File: src/rtl/lsu_bridge.sv
`default_nettype none
// ============================================================================
// Module   : lsu_bridge
// Brief    : Single-outstanding CPU load/store to memory bridge with
//            alignment checking and a bounded wait (timeout) on mem_busy.
// Revision : 1.0 - initial release
// ============================================================================
module lsu_bridge #(
    parameter int TIMEOUT_CYCLES = 1024
) (
    input  logic        clk,
    input  logic        rst_n,

    input  logic        req_valid,
    output logic        req_ready,
    input  logic        req_we,
    input  logic [31:0] req_addr,
    input  logic [31:0] req_wdata,
    input  logic [1:0]  req_size,
    input  logic        req_signed,

    output logic        resp_valid,
    output logic [31:0] resp_rdata,
    output logic [1:0]  resp_err,

    output logic [31:0] mem_address,
    output logic [31:0] mem_write_data,
    output logic        mem_we,
    output logic        mem_re,
    output logic [1:0]  mem_size,
    output logic        mem_signed,
    input  logic [31:0] mem_read_data,
    input  logic        mem_busy
);

    localparam int                 c_CNT_W     = $clog2(TIMEOUT_CYCLES) + 1;
    localparam logic [c_CNT_W-1:0] c_CNT_LAST  = c_CNT_W'(TIMEOUT_CYCLES - 1);
    localparam logic [c_CNT_W-1:0] c_CNT_ONE   = c_CNT_W'(1);
    localparam logic [1:0]         c_ERR_OK    = 2'b00;
    localparam logic [1:0]         c_ERR_ALIGN = 2'b01;
    localparam logic [1:0]         c_ERR_TMO   = 2'b10;

    typedef enum logic [1:0] {
        S_IDLE   = 2'd0,
        S_ACCESS = 2'd1,
        S_RESP   = 2'd2
    } state_t;

    state_t               r_state;
    logic                 r_req_ready;
    logic                 r_resp_valid;
    logic [31:0]          r_resp_rdata;
    logic [1:0]           r_resp_err;
    logic [31:0]          r_mem_address;
    logic [31:0]          r_mem_write_data;
    logic                 r_mem_we;
    logic                 r_mem_re;
    logic [1:0]           r_mem_size;
    logic                 r_mem_signed;
    logic [c_CNT_W-1:0]   r_cnt;

    logic                 w_misaligned;

    // Byte accesses can never be misaligned; size 11 is always rejected.
    always_comb begin
        w_misaligned = 1'b0;
        case (req_size)
            2'b00:   w_misaligned = 1'b0;
            2'b01:   w_misaligned = req_addr[0];
            2'b10:   w_misaligned = |req_addr[1:0];
            default: w_misaligned = 1'b1;
        endcase
    end

    always_ff @(posedge clk or negedge rst_n) begin
        if (!rst_n) begin
            r_state          <= S_IDLE;
            r_req_ready      <= 1'b1;
            r_resp_valid     <= 1'b0;
            r_resp_rdata     <= 32'd0;
            r_resp_err       <= c_ERR_OK;
            r_mem_address    <= 32'd0;
            r_mem_write_data <= 32'd0;
            r_mem_we         <= 1'b0;
            r_mem_re         <= 1'b0;
            r_mem_size       <= 2'b00;
            r_mem_signed     <= 1'b0;
            r_cnt            <= '0;
        end else begin
            case (r_state)
                S_IDLE: begin
                    r_resp_valid <= 1'b0;
                    if (req_valid) begin
                        r_mem_address    <= req_addr;
                        r_mem_write_data <= req_wdata;
                        r_mem_size       <= req_size;
                        r_mem_signed     <= req_signed;
                        r_req_ready      <= 1'b0;
                        if (w_misaligned) begin
                            // Rejected requests never reach the memory side.
                            r_state      <= S_RESP;
                            r_resp_valid <= 1'b1;
                            r_resp_err   <= c_ERR_ALIGN;
                            r_resp_rdata <= 32'd0;
                        end else begin
                            r_state  <= S_ACCESS;
                            r_cnt    <= '0;
                            r_mem_we <= req_we;
                            r_mem_re <= ~req_we;
                        end
                    end
                end

                S_ACCESS: begin
                    // Completion is tested first so it wins on the last allowed cycle.
                    if (!mem_busy) begin
                        r_state      <= S_RESP;
                        r_mem_we     <= 1'b0;
                        r_mem_re     <= 1'b0;
                        r_resp_valid <= 1'b1;
                        r_resp_err   <= c_ERR_OK;
                        r_resp_rdata <= r_mem_we ? 32'd0 : mem_read_data;
                    end else if (r_cnt == c_CNT_LAST) begin
                        r_state      <= S_RESP;
                        r_mem_we     <= 1'b0;
                        r_mem_re     <= 1'b0;
                        r_resp_valid <= 1'b1;
                        r_resp_err   <= c_ERR_TMO;
                        r_resp_rdata <= 32'd0;
                    end else begin
                        r_cnt <= r_cnt + c_CNT_ONE;
                    end
                end

                S_RESP: begin
                    r_state      <= S_IDLE;
                    r_resp_valid <= 1'b0;
                    r_req_ready  <= 1'b1;
                end

                default: begin
                    r_state      <= S_IDLE;
                    r_resp_valid <= 1'b0;
                    r_req_ready  <= 1'b1;
                    r_mem_we     <= 1'b0;
                    r_mem_re     <= 1'b0;
                end
            endcase
        end
    end

    assign req_ready      = r_req_ready;
    assign resp_valid     = r_resp_valid;
    assign resp_rdata     = r_resp_rdata;
    assign resp_err       = r_resp_err;
    assign mem_address    = r_mem_address;
    assign mem_write_data = r_mem_write_data;
    assign mem_we         = r_mem_we;
    assign mem_re         = r_mem_re;
    assign mem_size       = r_mem_size;
    assign mem_signed     = r_mem_signed;

endmodule
`default_nettype wire

File: config.mk
export PLATFORM = ihp-sg13g2
export DESIGN_NAME = lsu_bridge
export DESIGN_NICKNAME = d
export VERILOG_FILES = /design/src/rtl/lsu_bridge.sv
export SDC_FILE = /design/constraint.sdc
export NUM_CORES = 1
export LEC_CHECK = 0
export BUFFER_PORTS_ARGS = -buffer_cell sg13g2_buf_2
export CAP_MARGIN = 20
export CORE_MARGIN = 17
export CORE_UTILIZATION = 45
export CTS_CLUSTER_DIAMETER = 150
export DETAILED_ROUTE_END_ITERATION = 7
export PLACE_DENSITY = 0.77
export SYNTH_ARGS = -nofsm -noshare
export SYNTH_HDL_FRONTEND = slang
export SYNTH_SLANG_ARGS = --single-unit
File: constraint.sdc
create_clock -name clk -period 1 [get_ports clk]
set_input_delay 0.2 -clock clk [delete_from_list [all_inputs] [get_ports clk]]
set_output_delay 0.2 -clock clk [all_outputs]
set_load 0.02 [all_outputs]
# Word-level counts from Yosys, hierarchy flattened
# Index checks and enable logic that the tools add are counted.
# word_totals
regBits,118
latch_bits,0
ramBits,0
romBits,0
inputBits,104
out_inout_bits,105
elab_cells,73
n_memories,0
# classes
add_sub_neg,1
mul,0
n_div,0
order_cmp,0
n_eq_ne,11
shifts,0
n_mux,36
bitwise_logic,3
reduce_logical,10
# ops
cell,count
two-way mux 32 bit,5
case mux 32 bit (2 select lines),1
two-way mux 11 bit,4
case mux 11 bit (2 select lines),1
two-way mux 2 bit,7
"adder 11 x 1 -> 11 bit, second input constant",1
"equality test 11 x 10 -> 1 bit, second input constant",1
two-way mux 1 bit,11
"inequality test 2 bit, second input constant",5
case mux 1 bit (3 select lines),3
case mux 2 bit (2 select lines),2
AND reduction 4 bit,2
AND reduction 2 bit,3
AND reduction 5 bit,1
"equality test 2 x 1 -> 1 bit, second input constant",2
"equality test 2 bit, second input constant",2
logical NOT 2 bit,2
case mux 1 bit (2 select lines),2
"inequality test 3 bit, second input constant",1
inverter 1 bit,3
nonzero test 2 bit,1
OR reduction 2 bit,1

# Depth between registers and ports, before layout
# Gate-level depths: netlist of run 1.
# logic_depth
depth_word,5
ltp_mapped,8
depth_no_buf,4

# Least setup slack after synthesis of run 1
# OpenSTA, ideal clock, no wires.
# synth_path
path_kind,register to register
from,register r_cnt[1]
to,"register r_resp_rdata[0], in the netlist resp_rdata[0]"
setup_ps,122
arrival_ps,960
required_ps,878
slack_ps,-82
stages_incl_launch_ff,9
n_path_buf,4
period_less_slack_ps,1082
cell_sequence,dfrbpq_1 buf_16 nand4_1 buf_4 or4_1 nand3_1 buf_8 buf_16 o21ai_1
# synth_via
elab_chain_len,3
# synth_rtl
element,line_no,rtl
start: declaration,60,logic [c_CNT_W-1:0] r_cnt;
start signal: assignment,131,r_cnt <= r_cnt + c_CNT_ONE;
equality test 11 x 10 -> 1 bit,123,end else if (r_cnt == c_CNT_LAST) begin
inequality test 3 bit (no source line),-,
AND reduction 4 bit (no source line),-,
end signal: assignment,122,r_resp_rdata <= r_mem_we ? 32'd0 : mem_read_data;
end: declaration,52,logic [31:0] r_resp_rdata;
# No other way between the ends.
# A chain may end at the register's enable or synchronous reset.

# Worst setup path in the final report of run 1
# layout_path
from,register r_cnt[0]
to,"register r_resp_rdata[2], in the netlist resp_rdata[2]"
# Same word-level chain as after synthesis.

==> impl_metrics.tcl, run 1 <==
set metrics [dict create \
    status "finished with violations" \
    violations "max-fanout violations, negative setup slack" \
    path_cells "nand4_1 -> or4_1 -> nand3_1 -> buf_8 -> buf_16 -> buf_16 -> o21ai_1" \
    metal2_length_um 13400 \
    grt_pass1_vias 4910 \
    num_vias 4804 \
    cp_top_family "simple AND/OR/NAND/NOR gates" \
    grt_antenna_before_repair 0 \
    synth_area_mm2 0.00969 \
    worst_r2r_endpoint "resp_rdata[2]" \
    layout-drive-gt1-share_pct 40.2 \
    core_mm2 0.0210 \
    chipHeight_um 181 \
    firstDrtPassIters 4 \
    rsz0062_at_grt "yes" \
    num_rows 38 \
    cts_max_level 5 \
    total_power_mw 20.1 \
    via_per_inst 5.72 \
    cp.required_ns 1.24 \
    setup_viol 48 \
    critPathSlowestCell "or4_1" \
    grt_pass1_wl_um 35000 \
    fin_nets 936 \
    cpMostUsedCell "buf_16" \
    fin_skew_ns 0.0116 \
    hold_viol_final 0 \
    cp_max_fo 8 \
    worst-setup-path-type "flop to flop" \
    route.metal3.wl_um 10200 \
    placed_area_mm2 0.0122 \
    cp_num_buf_inv 3 \
    path_clk_slew_ns 0.02 \
    ys_seq_area_share_pct 59.6 \
    grt_max_degree 17 \
    avgRoutedWirePerCell_um 29.1 \
    cp.depth 7 \
    die_area_mm2 0.0327 \
    critPathLaunchType "flop" \
    drv_slew 0 \
    metal4_length_um 815 \
    io_buffer_count 208 \
    nWellTaps 0 \
    synth_area_leaders "dfrbpq_1, mux2_1, o21ai_1" \
    yosysTopAreaCell "dfrbpq_1" \
    worstPathArrival_ns 1.37 \
    cts-root-buf "buf_8" \
    crit_path_max_incr_delay_ns 0.25 \
    nFillCells 878 \
    antenna_left 0 \
    ir_drop_mv 22.5 \
    fin_crit_sh_pct 113 \
    syn_area_per_cell_um2 21.9 \
    yosys_warnings 1 \
    diodes 0 \
    syn_to_final_growth_pct 53.0 \
    syn_inst 443 \
    clockBufferDepth 3 \
    fin_crit_ns 1.13 \
    die_w_um 181 \
    fmax_mhz 887 \
    timing.rr.start "r_cnt[0]" \
    grt_use_total_pct 9.30 \
    drc 0 \
    fin_hold_ws_ns 0.0301 \
    overflow 0 \
    hpwl_um 17200 \
    worstSetupEndpointType "flop" \
    synth-seq-cells 118 \
    cts.sinks 118 \
    wirelength_um 24400 \
    reg2reg_slack_ns -0.13 \
    clk_latency_ns 0.37 \
    multi_input_area_mm2 0.00307 \
    drv_fanout 1 \
    synth_nets 547 \
    seqCellArea_mm2 0.00580 \
    synth.distinct_cells 31 \
    startpoint "r_cnt[0]" \
    endpoint "resp_rdata[2]" \
    fin_util_pct 70.5 \
    gp_congestion 0.583 \
    design_area_mm2 0.0148 \
    rr_worst_depth 7 \
    fin_ws_ns -0.127 \
    max_slew_margin_pct 90.7 \
    p_leak_nw 551 \
    initial_core_util_pct 46.1 \
    cts_tree "built" \
    drt_iter0_markers 388 \
    cts_made_buffers 49 \
    p_per_area_mw_per_mm2 1360 \
    max-cap-violations 0 \
    worstHoldPathType "input pin to flop" \
    io_pins 209 \
    tightest_slew_ns 0.232 \
    synth_top_area_share_pct 59.6 \
]
flip-flops by register name (all words and copies together) (netlist names):
name and flops:
mem_address 32, mem_re 1, mem_signed 1, mem_size 2, mem_we 1, mem_write_data 32, r_cnt 11, r_state 2
req_ready 1, resp_err 2, resp_rdata 32, resp_valid 1
kinds of logic after synthesis:
kind of cell	count (synthesis)	synth area share [%]
flops	118	59.6
simple gates	68	6.96
compound gates	106	11.0
buf+inv	81	9.25
mux	70	13.1
synth_stat cells (all sizes together):
| cell | count |
|---|---|
| dfrbpq | 118 |
| mux2 | 70 |
| o21ai | 51 |
| inv | 45 |
| buf | 36 |
| a22oi | 35 |
| a21oi | 10 |
| nor2 | 9 |
| and2 | 7 |
| nand2 | 7 |
| or3 | 6 |
| a21o | 5 |
| a221oi | 5 |
| nand2b | 5 |
| nand3 | 5 |
| nand4 | 5 |
| nor2b | 5 |
| nor4 | 5 |
| or2 | 5 |
| nor3 | 3 |
| and3 | 2 |
| nand3b | 2 |
| and4 | 1 |
| or4 | 1 |
power by group:
part | total [mW] | internal (mW) | switching [mW]
clock | 6.66 | 4.76 | 1.90
sequential | 8.97 | 8.36 | 0.605
combinational | 4.48 | 2.25 | 2.23
total | 20.1 | 15.4 | 4.73
area by class of cell:
cell class	instances	area share [%]
Clock inverter	10	0.367
Sequential cell	118	39.1
Multi-Input combinational cell	244	20.7
Clock buffer	49	10.1
Inverter	45	1.65
Timing Repair Buffer	374	28.0
stage by stage:
stage	worst slack (ns)	std cells	setup TNS [ns]
6_report	-0.127	840	-3.11
5_1_grt	-0.158	840	-5.42
4_1_cts	-0.107	802	-2.04
3_5_place_dp	-0.147	732	-8.61
3_3_place_gp	-0.0802	732	-5.95
2_1_floorplan	-0.0550	443	-1.67
layout by cell type (no fill, tap or decap), types with 2 or more instances in the layout:
cell	synthesis	routed
dfrbpq_2	0	8
buf_2	13	234
nor3_1	2	2
nand3_1	5	5
buf_1	5	70
buf_16	5	24
or3_1	6	6
nand2_1	7	7
and2_1	7	7
dlygate4sd3_1	0	34
a21o_1	5	5
a21oi_1	10	7
mux2_1	70	70
inv_1	45	55
o21ai_1	51	51
nor2b_1	4	3
or2_1	5	5
a21oi_2	0	3
buf_4	4	6
nor2_1	9	8
a22oi_1	35	35
nand4_1	5	5
a221oi_1	5	5
nand3b_1	2	2
nor4_2	1	4
buf_8	9	55
dfrbpq_1	118	110
nand2b_1	5	5
nor2b_2	1	2
and3_1	2	2
worst reg2reg max path: cells and delay by family (launching register included):
family                 cells  stage delay, ns
DFF                        1            0.19
and+or+nand+nor            3            0.51
buffers and inverters      3            0.26
AOI/OAI and AO/OA          1            0.06
what timing repair did:
item | 4_1_cts | 5_1_grt
hold endpoints to repair | 0 | 34
resized for setup | 25 | 31
setup buffers | 11 | 8
hold buffers | 0 | 34
endpoints found under the setup margin | 53 | 59
pin swaps | 25 | 23
worst min path at each step:
stage                       start            endpoint  slack, ns  cells past startpoint
finish                req_addr[7]      mem_address[7]       0.03                      2
global route         req_addr[25]     mem_address[25]      0.002                      2
CTS                 req_wdata[30]  mem_write_data[30]      0.007                      2
detailed placement      req_ready           req_ready       0.30                      2
global placement    resp_rdata[2]       resp_rdata[2]       0.30                      2
floorplan               r_cnt[10]           r_cnt[10]       0.27                      2
per-layer routing:
layer	GRT usage [%]	vias to the layer above	part of all wire [%]
Metal5	0	-	0
Metal3	14.4	137	42
Metal1	-	2435	-
Metal2	23.8	2232	55
Metal4	0.0823	0	3.3
(Power assumes the default switching activity.)
==> run 2: changes to the inputs <==
==> config.mk (replaced) <==
export PLATFORM = ihp-sg13g2
export DESIGN_NAME = lsu_bridge
export DESIGN_NICKNAME = d
export VERILOG_FILES = /design/src/rtl/lsu_bridge.sv
export SDC_FILE = /design/constraint.sdc
export NUM_CORES = 1
export LEC_CHECK = 0
export BUFFER_PORTS_ARGS = -buffer_cell sg13g2_buf_4
export CAP_MARGIN = 20
export CORE_MARGIN = 17
export CORE_UTILIZATION = 46
export CTS_CLUSTER_DIAMETER = 150
export DETAILED_ROUTE_END_ITERATION = 7
export PLACE_DENSITY = 0.78
export SYNTH_ARGS = -nofsm -noshare
export SYNTH_HDL_FRONTEND = slang
export SYNTH_SLANG_ARGS = --single-unit
==> run 2 against run 1 <==
  * The flow still finishes with violations (max-fanout violations, negative setup slack)
  * Design area rose by 6.3%
  * Wire length increased by 0.45%
  * Global-route usage rose by 0.36 points
  * Final cell count is 1.5% lower
  * Via count shrank 0.65%
  * Sequential power is 0.4% higher
  * Critical path depth decreased by 1
  * Clock-buffer cell count is 2 higher
  * Sequential share of layout area shrank 2.3 points
  * Highest routed layer unchanged
==> impl_metrics.tcl, run 2 (synthesis results as in run 1) <==
set metrics [dict create \
    firstDrtPassIters 4 \
    max-cap-violations 0 \
    diodes 0 \
    antenna_left 0 \
    worst-setup-path-type "flop to flop" \
    cp_num_buf_inv 2 \
    num_rows 37 \
    multi_input_area_mm2 0.00308 \
    grt_antenna_before_repair 0 \
    seqPwrFrac_pct 43.3 \
    rr_worst_depth 6 \
    route.metal3.wl_um 10800 \
    fin_crit_ns 1.10 \
    hpwl_um 17700 \
    cp_max_fo 8 \
    layout_commonest_cell "buf_4" \
    drv_slew 0 \
    cts_tree "built" \
    grt_pass1_wl_um 35100 \
    switchingPower_mw 4.81 \
    layout-drive-gt1-share_pct 40.9 \
    grt_max_degree 17 \
    layout_common_cells "buf_4, dfrbpq_1, buf_1" \
    clk_latency_ns 0.36 \
    gp_congestion 0.583 \
    io_pins 209 \
    cts_max_level 5 \
    path_clk_slew_ns 0.02 \
    critPathSlowestCell "or4_1" \
    cp.depth 6 \
    rsz0062_at_grt "yes" \
    cp_top_family "simple AND/OR/NAND/NOR gates" \
    sw_frac_of_total_pct 23.1 \
    fmax_mhz 911 \
    cp.required_ns 1.23 \
    clkPwrFrac_pct 32.0 \
    hold_viol_final 0 \
    syn_to_final_growth_pct 62.6 \
    fin_crit_sh_pct 110 \
    tightest_slew_ns 0.229 \
    fin_nets 921 \
    critPathLaunchType "flop" \
    core_mm2 0.0202 \
    avgRoutedWirePerCell_um 29.7 \
    ir_drop_mv 26.8 \
    fin_ws_ns -0.0972 \
    violations "max-fanout violations, negative setup slack" \
    p_leak_nw 478 \
    nWellTaps 0 \
    worstPathArrival_ns 1.33 \
    worstSetupEndpointType "flop" \
    initial_core_util_pct 48.0 \
    p_comb_share_pct 24.7 \
    nFillCells 697 \
    preCtsSetupSlack_ns -0.349 \
    fin_util_pct 78.0 \
    min_path_cells 2 \
    chipHeight_um 179 \
    cts-root-buf "buf_8" \
    cts.sinks 118 \
    worstHoldPathType "input pin to flop" \
    grt_use_total_pct 9.65 \
    drt_iter0_markers 237 \
    io_buffer_count 208 \
    path_cells "nand4_1 -> or4_1 -> nand3_1 -> buf_8 -> buf_16 -> o21ai_1" \
    overflow 0 \
    p_per_area_mw_per_mm2 1320 \
    drv_fanout 1 \
    seqCellArea_mm2 0.00580 \
    max_slew_margin_pct 90.9 \
    num_vias 4773 \
    fin_skew_ns 0.00784 \
    die_w_um 179 \
    cts_made_buffers 49 \
    internal-power_mw 16.0 \
    drc 0 \
    setup_viol 54 \
    clockBufferDepth 3 \
    status "finished with violations" \
    metal2_length_um 13100 \
    grt_pass1_vias 4921 \
    metal4_length_um 676 \
    die_area_mm2 0.0321 \
    via_per_inst 5.77 \
    wirelength_um 24500 \
    total_power_mw 20.8 \
    crit_path_max_incr_delay_ns 0.26 \
]
==> run 2: timing repair <==
| item | 4_1_cts | 5_1_grt |
|---|---|---|
| resized for setup | 15 | 40 |
| setup buffers | 10 | 11 |
| hold buffers | 0 | 17 |
| setup endpoints to repair | 103 | 83 |
| pin swaps | 16 | 23 |
| endpoints found under the hold margin | 0 | 17 |
==> run 2: final cells by class <==
type                            instances  share of cell area [%]
Clock inverter                         10                   0.345
Inverter                               45                    1.55
Timing Repair Buffer                  359                    32.2
Clock buffer                           51                    9.64
Sequential cell                       118                    36.8
Multi-Input combinational cell        244                    19.5
==> run 2: path summary, 6_finish.rpt <==
kind	start	end	slack (ns)
max in group asynchronous	rst_n	mem_address[26]	0.54
setup / recovery	r_cnt[1]	resp_rdata[7]	-0.1
setup reg to reg	r_cnt[1]	resp_rdata[7]	-0.1
min in group asynchronous	rst_n	r_state[1]	0.16
hold / removal	req_signed	mem_signed	0.03
hold reg to reg	resp_rdata[26]	resp_rdata[26]	0.31
==> run 2: per-stage QoR <==
step	TNS, ns	area, um2	std cells	hold slack (ns)
3_3_place_gp	-6.61	13200	729	0.304
2_1_floorplan	-1.67	9700	443	0.268
5_1_grt	-8.39	15800	827	0.00167
4_1_cts	-2.78	15000	801	0.00163
3_5_place_dp	-11.38	13200	730	0.307
6_report	-2.98	15800	827	0.0301
==> run 2: power by group through the flow <==
stage	clock [mW]	sequential (mW)	combinational (mW)
2_1_floorplan	0	9.59	1.70
3_3_place_gp	0	8.96	4.59
3_5_place_dp	0	9.01	4.68
4_1_cts	6.70	8.99	4.82
5_1_grt	6.99	9.15	5.45
6_report	6.67	9.01	5.13
==> run 2: per-layer routing <==
layer,vias to the layer above,part of all wire (%),global-route usage [%]
Metal2,2227,53,23.8
Metal5,-,0,0
Metal3,123,44,15.6
Metal1,2423,-,-
Metal4,0,2.8,0.112
==> run 3: changes to the inputs <==
--- a/config.mk
+++ b/config.mk
@@ -5,10 +5,11 @@
 export SDC_FILE = /design/constraint.sdc
 export NUM_CORES = 1
 export LEC_CHECK = 0
+export ABC_AREA = 1
 export BUFFER_PORTS_ARGS = -buffer_cell sg13g2_buf_4
 export CAP_MARGIN = 20
 export CORE_MARGIN = 17
-export CORE_UTILIZATION = 46
+export CORE_UTILIZATION = 45
 export CTS_CLUSTER_DIAMETER = 150
 export DETAILED_ROUTE_END_ITERATION = 7
 export PLACE_DENSITY = 0.78
==> run 3 against run 2 <==
  * The flow still finishes with violations (max-fanout violations, negative setup slack)
  * Sequential cell count is the same
  * Final cell count fell by 5.0%
  * Global-route usage grew 0.50 points
  * Die area down 5.8%
  * Synthesized cell count decreased by 8.8%
  * Wire length up 4.9%
  * Largest power group unchanged
==> impl_metrics.tcl, run 3 <==
set metrics [dict create \
    rr_worst_depth 11 \
    ir_drop_mv 41.6 \
    setup_tns_ns -22.05 \
    yosysTopAreaCell "dfrbpq_1" \
    syn_inst 404 \
    avgRoutedWirePerCell_um 32.7 \
    clk_latency_ns 0.36 \
    p_leak_nw 439 \
    cts_max_level 5 \
    yosys.cell_count.top_type "dfrbpq_1" \
    final_cells 786 \
    worst_r2r_endpoint "resp_rdata[5]" \
    gp_congestion 0.548 \
    clkPwrFrac_pct 26.4 \
    via_per_inst 5.83 \
    cts.sinks 118 \
    worstSetupEndpointType "flop" \
    synthFlopType "dfrbpq_1" \
    fmax_mhz 678 \
    p_per_area_mw_per_mm2 1660 \
    placed_area_mm2 0.0126 \
    endpoint "resp_rdata[5]" \
    cts-root-buf "buf_8" \
    grt_use_total_pct 10.2 \
    io_buffer_count 208 \
    layout_common_cells "buf_4, dfrbpq_1, nand2_1" \
    fin_crit_ns 1.48 \
    worst-setup-path-type "flop to flop" \
    die_area_mm2 0.0302 \
    fin_nets 881 \
    firstDrtPassIters 4 \
    yosys.area_share.simple_pct 15.3 \
    max_slew_margin_pct 90.6 \
    total_power_mw 25.2 \
    synth.distinct_cells 22 \
    hpwl_um 16600 \
    die_w_um 174 \
    worstHoldPathType "input pin to flop" \
    place_inst 687 \
    internal-power_mw 18.7 \
    seqPwrFrac_pct 40.6 \
    num_vias 4586 \
    grt_pass1_wl_um 34400 \
    fin_skew_ns 0.00516 \
    hold_viol_final 0 \
    drt_iter0_markers 287 \
    critPathLaunchType "flop" \
    reg2reg_slack_ns -0.48 \
    switchingPower_mw 6.43 \
    cts_made_buffers 49 \
    sw_frac_of_total_pct 25.5 \
    synth_mux_area_share_pct 13.0 \
    layout-drive-gt1-share_pct 48.0 \
    synth_top_area_share_pct 65.6 \
    setup_viol 101 \
    synth_xor_area_share_pct 0 \
    max-cap-violations 0 \
    violations "max-fanout violations, negative setup slack" \
    io_pins 209 \
    diodes 0 \
    drc 0 \
    ys_seq_area_share_pct 65.6 \
    tightest_slew_ns 0.235 \
    fin_util_pct 80.2 \
    netlist_top_cells_count "dfrbpq_1, nand2_1, mux2_1" \
    status "finished with violations" \
    drv_fanout 1 \
    synth-seq-cells 118 \
    num_rows 36 \
    synth-compound-area-share_pct 2.80 \
    fin_crit_sh_pct 148 \
    chipHeight_um 174 \
    syn_to_final_growth_pct 72.4 \
    nWellTaps 0 \
    worstPathArrival_ns 1.71 \
    syn_area_per_cell_um2 21.8 \
    synth_area_leaders "dfrbpq_1, mux2_1, nand2_1" \
    grt_antenna_before_repair 0 \
    synth_comb_area_leader "simple AND/OR/NAND/NOR gates" \
    design_area_mm2 0.0152 \
    path_clk_slew_ns 0.03 \
    timing.rr.start "r_cnt[2]" \
    layout_commonest_cell "buf_4" \
    drv_slew 0 \
    synth_area_mm2 0.00881 \
    core_mm2 0.0189 \
    synth_nets 508 \
    fin_ws_ns -0.476 \
    grt_pass1_vias 4491 \
    cts_tree "built" \
    wirelength_um 25700 \
    initial_core_util_pct 46.5 \
    grt_max_degree 17 \
    yosys_warnings 1 \
    cp.required_ns 1.23 \
    clockBufferDepth 3 \
    cp_max_fo 8 \
    preCtsSetupSlack_ns -0.326 \
    p_comb_share_pct 33.0 \
    fin_hold_ws_ns 0.0142 \
    rsz0062_at_grt "yes" \
    overflow 0 \
    startpoint "r_cnt[2]" \
    antenna_left 0 \
]
-- run 3: layer usage --
| layer | part of all wire (%) | wire length [um] | GRT usage, % | vias up |
|---|---|---|---|---|
| Metal2 | 59 | 15200 | 29.4 | 2197 |
| Metal5 | 0 | 0 | 0 | - |
| Metal1 | - | - | - | 2189 |
| Metal3 | 35 | 8940 | 13.1 | 200 |
| Metal4 | 6.3 | 1630 | 0.269 | 0 |
-- run 3: worst min-delay path by stage --
stage,start,to,slack (ns),cells past startpoint
floorplan,r_cnt[10],r_cnt[10],0.26,2
CTS,mem_read_data[24],resp_rdata[24],0.0005,3
global route,mem_read_data[25],resp_rdata[25],-0.003,3
global placement,r_cnt[10],r_cnt[10],0.28,2
detailed placement,r_cnt[10],r_cnt[10],0.28,2
finish,mem_read_data[24],resp_rdata[24],0.01,3
-- run 3: repair_timing --
action,in CTS,in global routing
hold endpoints to repair,11,5
setup endpoints to repair,101,103
setup buffers,8,17
gates resized for setup,38,42
gates cloned,0,0
pin swaps,1,7
hold buffers,11,5
-- run 3: cell families after synthesis --
group                  after synthesis
DFF                                118
muxes                               63
and+or+nand+nor                    160
AOI/OAI and AO/OA                   27
buffers and inverters               36
-- run 3: final cells by class --
class / count / area (um2)
flip-flops and latches: 118 / 5790
repair buffers: 339 / 4870
fillers: 577 / 3760
multi-input cells: 250 / 2840
clock buffers: 50 / 1510
inverters: 19 / 120
clock inverters: 10 / 54.4
-- run 3: power groups by stage --
| stage | registers, mW | clock network, mW | logic [mW] |
|---|---|---|---|
| after detailed placement | 10.2 | 0 | 7.07 |
| final | 10.2 | 6.64 | 8.31 |
| after floorplan | 11.1 | 0 | 2.28 |
| after global routing | 10.4 | 6.95 | 8.71 |
| after CTS | 10.2 | 6.67 | 7.49 |
| after global placement | 10.1 | 0 | 6.91 |
-- run 3: critical path, stage by stage (launching register included) --
cell and delay [ns]:
dfrbpq_2 0.19, inv_2 0.04, nor3_2 0.11, nand4_1 0.19
nor3_2 0.13, nand3_1 0.18, nand2_2 0.07, nand3_1 0.12
buf_2 0.13, buf_8 0.10, nand2_2 0.03, nand2_1 0.06
